<file path="src/rtl/pipe_mux_tree_pkg.sv">
// Shared sizing helpers for the pipelined mux tree.
package pipe_mux_tree_pkg;

    localparam int COUNT_W = 16;

    // Number of register stages: one per radix-4 level, the last may be radix-2.
    function automatic int clog4_stages(input int sel_w);
        return (sel_w + 1) / 2;
    endfunction

    // Words left after stage s has resolved its select bits; s = -1 gives the input width.
    function automatic int stage_words(input int sel_w, input int s);
        int consumed;
        consumed = 2 * (s + 1);
        if (consumed > sel_w) consumed = sel_w;
        if (consumed < 0) consumed = 0;
        return 1 << (sel_w - consumed);
    endfunction

endpackage

</file>
<file path="src/rtl/pmux_stage.sv">
// One tree level: radix-4 or radix-2 word select followed by a valid/ready
// register slice. The full select and tag ride along unchanged.
module pmux_stage
    import pipe_mux_tree_pkg::*;
#(
    parameter int DATA_W   = 32,
    parameter int IN_WORDS = 4,
    parameter int RADIX    = 4,
    parameter int SEL_W    = 2,
    parameter int SEL_LSB  = 0,
    parameter int TAG_W    = 4
) (
    input  logic                                 clk_i,
    input  logic                                 rst_i,
    input  logic                                 up_valid_i,
    output logic                                 up_ready_o,
    input  logic [IN_WORDS*DATA_W-1:0]           up_data_i,
    input  logic [SEL_W-1:0]                     up_sel_i,
    input  logic [TAG_W-1:0]                     up_tag_i,
    output logic                                 dn_valid_o,
    input  logic                                 dn_ready_i,
    output logic [(IN_WORDS/RADIX)*DATA_W-1:0]   dn_data_o,
    output logic [SEL_W-1:0]                     dn_sel_o,
    output logic [TAG_W-1:0]                     dn_tag_o
);

    localparam int OUT_WORDS = IN_WORDS / RADIX;
    localparam int RW        = (RADIX == 4) ? 2 : 1;

    logic                          valid_q;
    logic [OUT_WORDS*DATA_W-1:0]   data_q;
    logic [OUT_WORDS*DATA_W-1:0]   data_d;
    logic [SEL_W-1:0]              sel_q;
    logic [TAG_W-1:0]              tag_q;
    logic [RW-1:0]                 sub;

    // Lower select bits are resolved first, so group j holds words j*RADIX .. j*RADIX+RADIX-1.
    assign sub        = up_sel_i[SEL_LSB +: RW];
    assign up_ready_o = !valid_q || dn_ready_i;

    // Pick one word out of every group of RADIX inputs.
    always_comb begin
        data_d = '0;
        for (int j = 0; j < OUT_WORDS; j++) begin
            data_d[j*DATA_W +: DATA_W] = up_data_i[(j*RADIX + int'(sub))*DATA_W +: DATA_W];
        end
    end

    // Register slice: load whenever ready; an invalid upstream becomes a bubble.
    always_ff @(posedge clk_i) begin
        if (rst_i) begin
            valid_q <= 1'b0;
            data_q  <= '0;
            sel_q   <= '0;
            tag_q   <= '0;
        end else if (up_ready_o) begin
            valid_q <= up_valid_i;
            if (up_valid_i) begin
                data_q <= data_d;
                sel_q  <= up_sel_i;
                tag_q  <= up_tag_i;
            end
        end
    end

    assign dn_valid_o = valid_q;
    assign dn_data_o  = data_q;
    assign dn_sel_o   = sel_q;
    assign dn_tag_o   = tag_q;

endmodule

</file>
<file path="src/rtl/pipe_mux_tree.sv">
// Pipelined N:1 word mux built from chained pmux_stage levels, plus an
// output-transfer counter.
module pipe_mux_tree
    import pipe_mux_tree_pkg::*;
#(
    parameter int DATA_W = 32,
    parameter int SEL_W  = 5,
    parameter int TAG_W  = 4
) (
    input  logic                         clk_i,
    input  logic                         rst_i,
    input  logic                         in_valid_i,
    output logic                         in_ready_o,
    input  logic [SEL_W-1:0]             sel_i,
    input  logic [(1<<SEL_W)*DATA_W-1:0] data_i,
    input  logic [TAG_W-1:0]             tag_i,
    output logic                         out_valid_o,
    input  logic                         out_ready_i,
    output logic [DATA_W-1:0]            data_o,
    output logic [SEL_W-1:0]             sel_o,
    output logic [TAG_W-1:0]             tag_o,
    output logic [COUNT_W-1:0]           count_o
);

    localparam int L = clog4_stages(SEL_W);

    logic [COUNT_W-1:0] cnt_q;
    logic [COUNT_W-1:0] cnt_d;

    genvar s;
    generate
        for (s = 0; s < L; s++) begin : g_st
            localparam int IW = stage_words(SEL_W, s - 1);
            localparam int OW = stage_words(SEL_W, s);

            logic                 up_v;
            logic                 up_r;
            logic [IW*DATA_W-1:0] up_d;
            logic [SEL_W-1:0]     up_s;
            logic [TAG_W-1:0]     up_t;
            logic                 dn_v;
            logic                 dn_r;
            logic [OW*DATA_W-1:0] dn_d;
            logic [SEL_W-1:0]     dn_s;
            logic [TAG_W-1:0]     dn_t;

            if (s == 0) begin : g_first
                assign up_v = in_valid_i;
                assign up_d = data_i;
                assign up_s = sel_i;
                assign up_t = tag_i;
            end else begin : g_chain
                assign up_v = g_st[s-1].dn_v;
                assign up_d = g_st[s-1].dn_d;
                assign up_s = g_st[s-1].dn_s;
                assign up_t = g_st[s-1].dn_t;
            end

            if (s == L - 1) begin : g_last
                assign dn_r = out_ready_i;
            end else begin : g_inner
                assign dn_r = g_st[s+1].up_r;
            end

            pmux_stage #(
                .DATA_W   (DATA_W),
                .IN_WORDS (IW),
                .RADIX    (IW / OW),
                .SEL_W    (SEL_W),
                .SEL_LSB  (2 * s),
                .TAG_W    (TAG_W)
            ) u_stage (
                .clk_i      (clk_i),
                .rst_i      (rst_i),
                .up_valid_i (up_v),
                .up_ready_o (up_r),
                .up_data_i  (up_d),
                .up_sel_i   (up_s),
                .up_tag_i   (up_t),
                .dn_valid_o (dn_v),
                .dn_ready_i (dn_r),
                .dn_data_o  (dn_d),
                .dn_sel_o   (dn_s),
                .dn_tag_o   (dn_t)
            );
        end
    endgenerate

    assign in_ready_o  = g_st[0].up_r;
    assign out_valid_o = g_st[L-1].dn_v;
    assign data_o      = g_st[L-1].dn_d;
    assign sel_o       = g_st[L-1].dn_s;
    assign tag_o       = g_st[L-1].dn_t;

    // Next count: bump on every accepted output beat, wrapping naturally.
    always_comb begin
        cnt_d = cnt_q;
        if (out_valid_o && out_ready_i) cnt_d = cnt_q + 1'b1;
    end

    // Transfer counter register.
    always_ff @(posedge clk_i) begin
        if (rst_i) cnt_q <= '0;
        else       cnt_q <= cnt_d;
    end

    assign count_o = cnt_q;

endmodule
</file>
<file path="config.mk">
export PLATFORM = asap7
export DESIGN_NAME = pipe_mux_tree
export DESIGN_NICKNAME = d
export VERILOG_FILES = /design/src/rtl/pipe_mux_tree_pkg.sv /design/src/rtl/pmux_stage.sv /design/src/rtl/pipe_mux_tree.sv
export SDC_FILE = /design/constraint.sdc
export NUM_CORES = 1
export LEC_CHECK = 0
export BUFFER_PORTS_ARGS = -buffer_cell BUFx2_ASAP7_75t_R
export CAP_MARGIN = 0
export CORE_AREA = 2 2 35.2 35.4
export CORNER = BC
export DETAILED_ROUTE_END_ITERATION = 10
export DIE_AREA = 0 0 37.2 37.4
export PLACE_DENSITY = 0.69
export REMOVE_ABC_BUFFERS = 1
export SETUP_SLACK_MARGIN = 20.0
export SLEW_MARGIN = 25
export SYNTH_ARGS = -nofsm -noshare
export SYNTH_HDL_FRONTEND = slang
export SYNTH_SLANG_ARGS = --single-unit
</file>
<file path="constraint.sdc">
# times in ps, capacitances in fF
create_clock -name clk_i -period 210 [get_ports clk_i]
set_clock_uncertainty 15 [all_clocks]
set_input_delay 10.5 -clock clk_i [delete_from_list [all_inputs] [get_ports clk_i]]
set_output_delay 10.5 -clock clk_i [all_outputs]
set_load 5 [all_outputs]
</file>
==> summary.md <==
| Metric | Value |
|---|---|
| Critical path type | register to register |
| Syn. warnings | 1 |
| Fin. max-slew vios | 0 |
| Largest family of logic cells by synthesized area | compound AO/OA/AOI/OAI gates |
| Vias/cell | 7.330 |
| Final setup viols | around 340 |
| Register area share after synthesis | between 20% and 30% |
| Clock Latency Late Sink | around 77 ps |
| Post-synthesis adder-cell area fraction | 0% |
| RSZ-0062 raised after global routing | yes |
| Area contributors post-synth | DFFHQNx1 28%, OA211x2 25%, NAND2x1 14% |
| Core area | 0.001099 sq mm |
| Ports | between 1000 and 1500 |
| Dpl hpwl | roughly 12000 um |
| Clk buf depth | 3 |
| Slew @ Worst Pin | roughly 130 ps |
| Clk slew on worst S/H paths | 22 ps |
| Die Y-Extent | 37.40 um |
| Simple-Gate Fraction of Synth Area | approximately 17% |
| Vias | ~54000 |
| Top Family by Delay on Critical Path | buffers and inverters |
| Crit path from | g_st[1].u_stage.dn_valid_o |
| Final #Nets | 8120 |
| Total routed wirelength | around 21000 um |
| Fraction of registers with async set/reset | 0% |
| Fin util | around two thirds |
| CP peak stage delay | between 40 and 50 ps |
| Max-slew headroom | approximately 61% |
| Failing checks | negative hold slack, negative setup slack |
| Crit start category | register |
| Reg2reg start | g_st[1].u_stage.dn_valid_o |
| Die Span X | ~37 um |
| Ys flop type | DFFHQNx1 |
| Tcrit/Tclk final | 111.9% |
| Final Hold Slack | -30.16 ps |
| Xor/xnor cell area share of the yosys netlist | less than 1% |
| Final Hold Fails | between 200 and 300 |
| Synth Cell Area | ~410 sq um |
| ANT cells | 0 |
| CTS buffer count | 22 |
| Yosys cell types | 27 |
| Count leader, synth | OA211x2 |
| Avg WL per Cell | 2.887 um |
| Port bufs | around 1100 |
| Crit path cell chain | OR4x1 > BUFx3 > AND2x6 > BUFx12f > BUFx12f > BUFx12f > OA21x2 > AOI211x1 |
| First-pass GRT wire length | 23420 um |
| Critical Path Most Common Cell | BUFx12f |
| Hold_sp | data_i[682] |
| TritonCTS Sinks | 398 |
| Synthesis-stage register bit count | roughly 400 |
| Yosys top cell area share | about 28% |
| Core Rows | around 120 |
| Worst slack, placed | -15.20 ps |
| GRT Util Overall | a little over an eighth |
| Grt total ovfl | 0 |
| Outcome | complete, but fails checks |
| Minimum clock period | around 240 ps |
| VDD IR max | about 8000 uV |
| Pwr Density | 13000 mW/mm^2 |
| CTS tree | done |
| Number of fill cells | between 3000 and 4000 |
| Commonest cells in the netlist | 891 x OA211x2, 780 x INVx1, 664 x NAND2x1 |
| Slowest stage cell, crit path | DFFHQNx1 |
| DRC viols | 0 |
| Final ANT Viol Nets | 0 |
| Post-route setup slack | -25.05 ps |
| WP data required | approximately 260 ps |
| Cells after Synth | ~3700 |
| Leak | 463.1 nW |
| Largest net degree at the start of global routing | slightly below 70 |
| MaxCap Viol Count | 0 |
| FMAX | about 4.3 GHz |
| Starting Density | between 30% and 40% |
| HP Class | primary input to register |
| Area Overhead vs Synth | 73.07% |
| H-tree depth | 1 |
| Mean Syn Cell Area | 0.1127 sq um |
| Max Fanout on Critical Path | 8 |
| Die Area | roughly 0.0014 sq mm |
| Via count of the first global-routing pass | between 40000 and 50000 |
| Post-synthesis compound-gate area fraction | between 30% and 40% |
| CP endpoint kind | register |
| Router iterations before antenna repair | 6 |
| CTS root buf | BUFx8 |
| Share of cells above drive strength 1 | 68.78% |
| Gpl congestion | between 0.6 and 0.7 |
| CP Buf/Inv Count | 4 |
| Area leader, netlist | DFFHQNx1 |
| DRT iter0 DRCs | 1539 |
| Worst Path Arrival | 280 ps |
[where the power goes]
part	switching (mW)	internal [mW]	total, mW
registers	0.132	3.09	3.23
clock network	1.10	1.12	2.22
logic	1.59	2.27	3.87
total	2.83	6.48	9.31
[repair_timing]
| action | CTS | global route |
|---|---|---|
| endpoints found under the setup margin | 348 | 398 |
| gates cloned | 56 | 31 |
| setup buffers | 64 | 39 |
| pin swaps | 116 | 84 |
| hold buffers | 1019 | 1237 |
| resized for setup | 306 | 145 |
| endpoints found under the hold margin | 328 | 265 |
[cells by family (layout without fill, tap and decap cells)]
kind of cell,after synthesis,after routing
simple gates,814,818
flops,398,398
buf+inv,1130,4553
xor+xnor,2,2
compound gates,1328,1328
[registers in the layout, summed over array words and instances (netlist names)]
register / count
count_o: 16
g_st.u_stage.dn_sel_o: 15
g_st.u_stage.dn_data_o: 352
g_st.u_stage.dn_tag_o: 12
g_st.u_stage.dn_valid_o: 3
[cell type report]
class	instances	area, sq um	area share (%)
Clock buffer	30	8.106	1.132
Multi-Input combinational cell	2148	237.1	33.10
Clock inverter	10	1.356	0.1893
Tap cell	308	8.981	1.254
Timing Repair Buffer	3733	310.4	43.33
Inverter	780	34.28	4.785
Sequential cell	398	116.1	16.21
[worst register-to-register path: stages (launching register included)]
cell and delay (ps):
DFFHQNx1 41, OR4x1 31, BUFx3 16, AND2x6 20, BUFx12f 19, BUFx12f 21
BUFx12f 28, OA21x2 16, AOI211x1 12
[stage by stage]
stage                     TNS (ps)  power (mW)  area [sq um]  instances
after floorplan            -124946       4.984         384.6       3322
after global placement      -161.5       5.652         498.2       4922
after detailed placement    -178.5       5.661         498.2       4922
after CTS                   -414.4       8.488         612.1       6101
after global routing         -6314       9.477         716.3       7407
final                        -4074       9.312         716.3       7407
[cells in the final DEF (no fill, tap or decap), types with 100 or more instances in the layout]
cell	n
AOI211x1	160
BUFx12f	128
BUFx2	3339
BUFx3	100
BUFx6f	134
DFFHQNx1	393
INVx1	773
NAND2x1	647
OA211x2	891
OA21x2	132
OAI21x1	129
[worst paths after layout]
check                           depth (start not counted)                              to  slack, ps
worst max-delay path                                    8    g_st[0].u_stage.dn_data_o[4]        -25
worst min-delay path                                    6  g_st[0].u_stage.dn_data_o[170]        -30
worst max register to register                          8    g_st[0].u_stage.dn_data_o[4]        -25
worst min register to register                          1    g_st[2].u_stage.dn_data_o[3]         25
[routing by layer]
layer / track usage (%) / up-vias / part of all wire (%) / wire [um]
M1: - / 19230 / - / -
M2: 28.27 / 27200 / 28 / 5980
M3: 25.46 / 6698 / 47 / 9959
M4: 6.160 / 1146 / 17 / 3700
M5: 5.915 / 10 / 8.0 / 1720
M6: 0 / 4 / 0.056 / 12
M7: 0 / - / 0.037 / 8
Power figures use the tool's default switching activity.
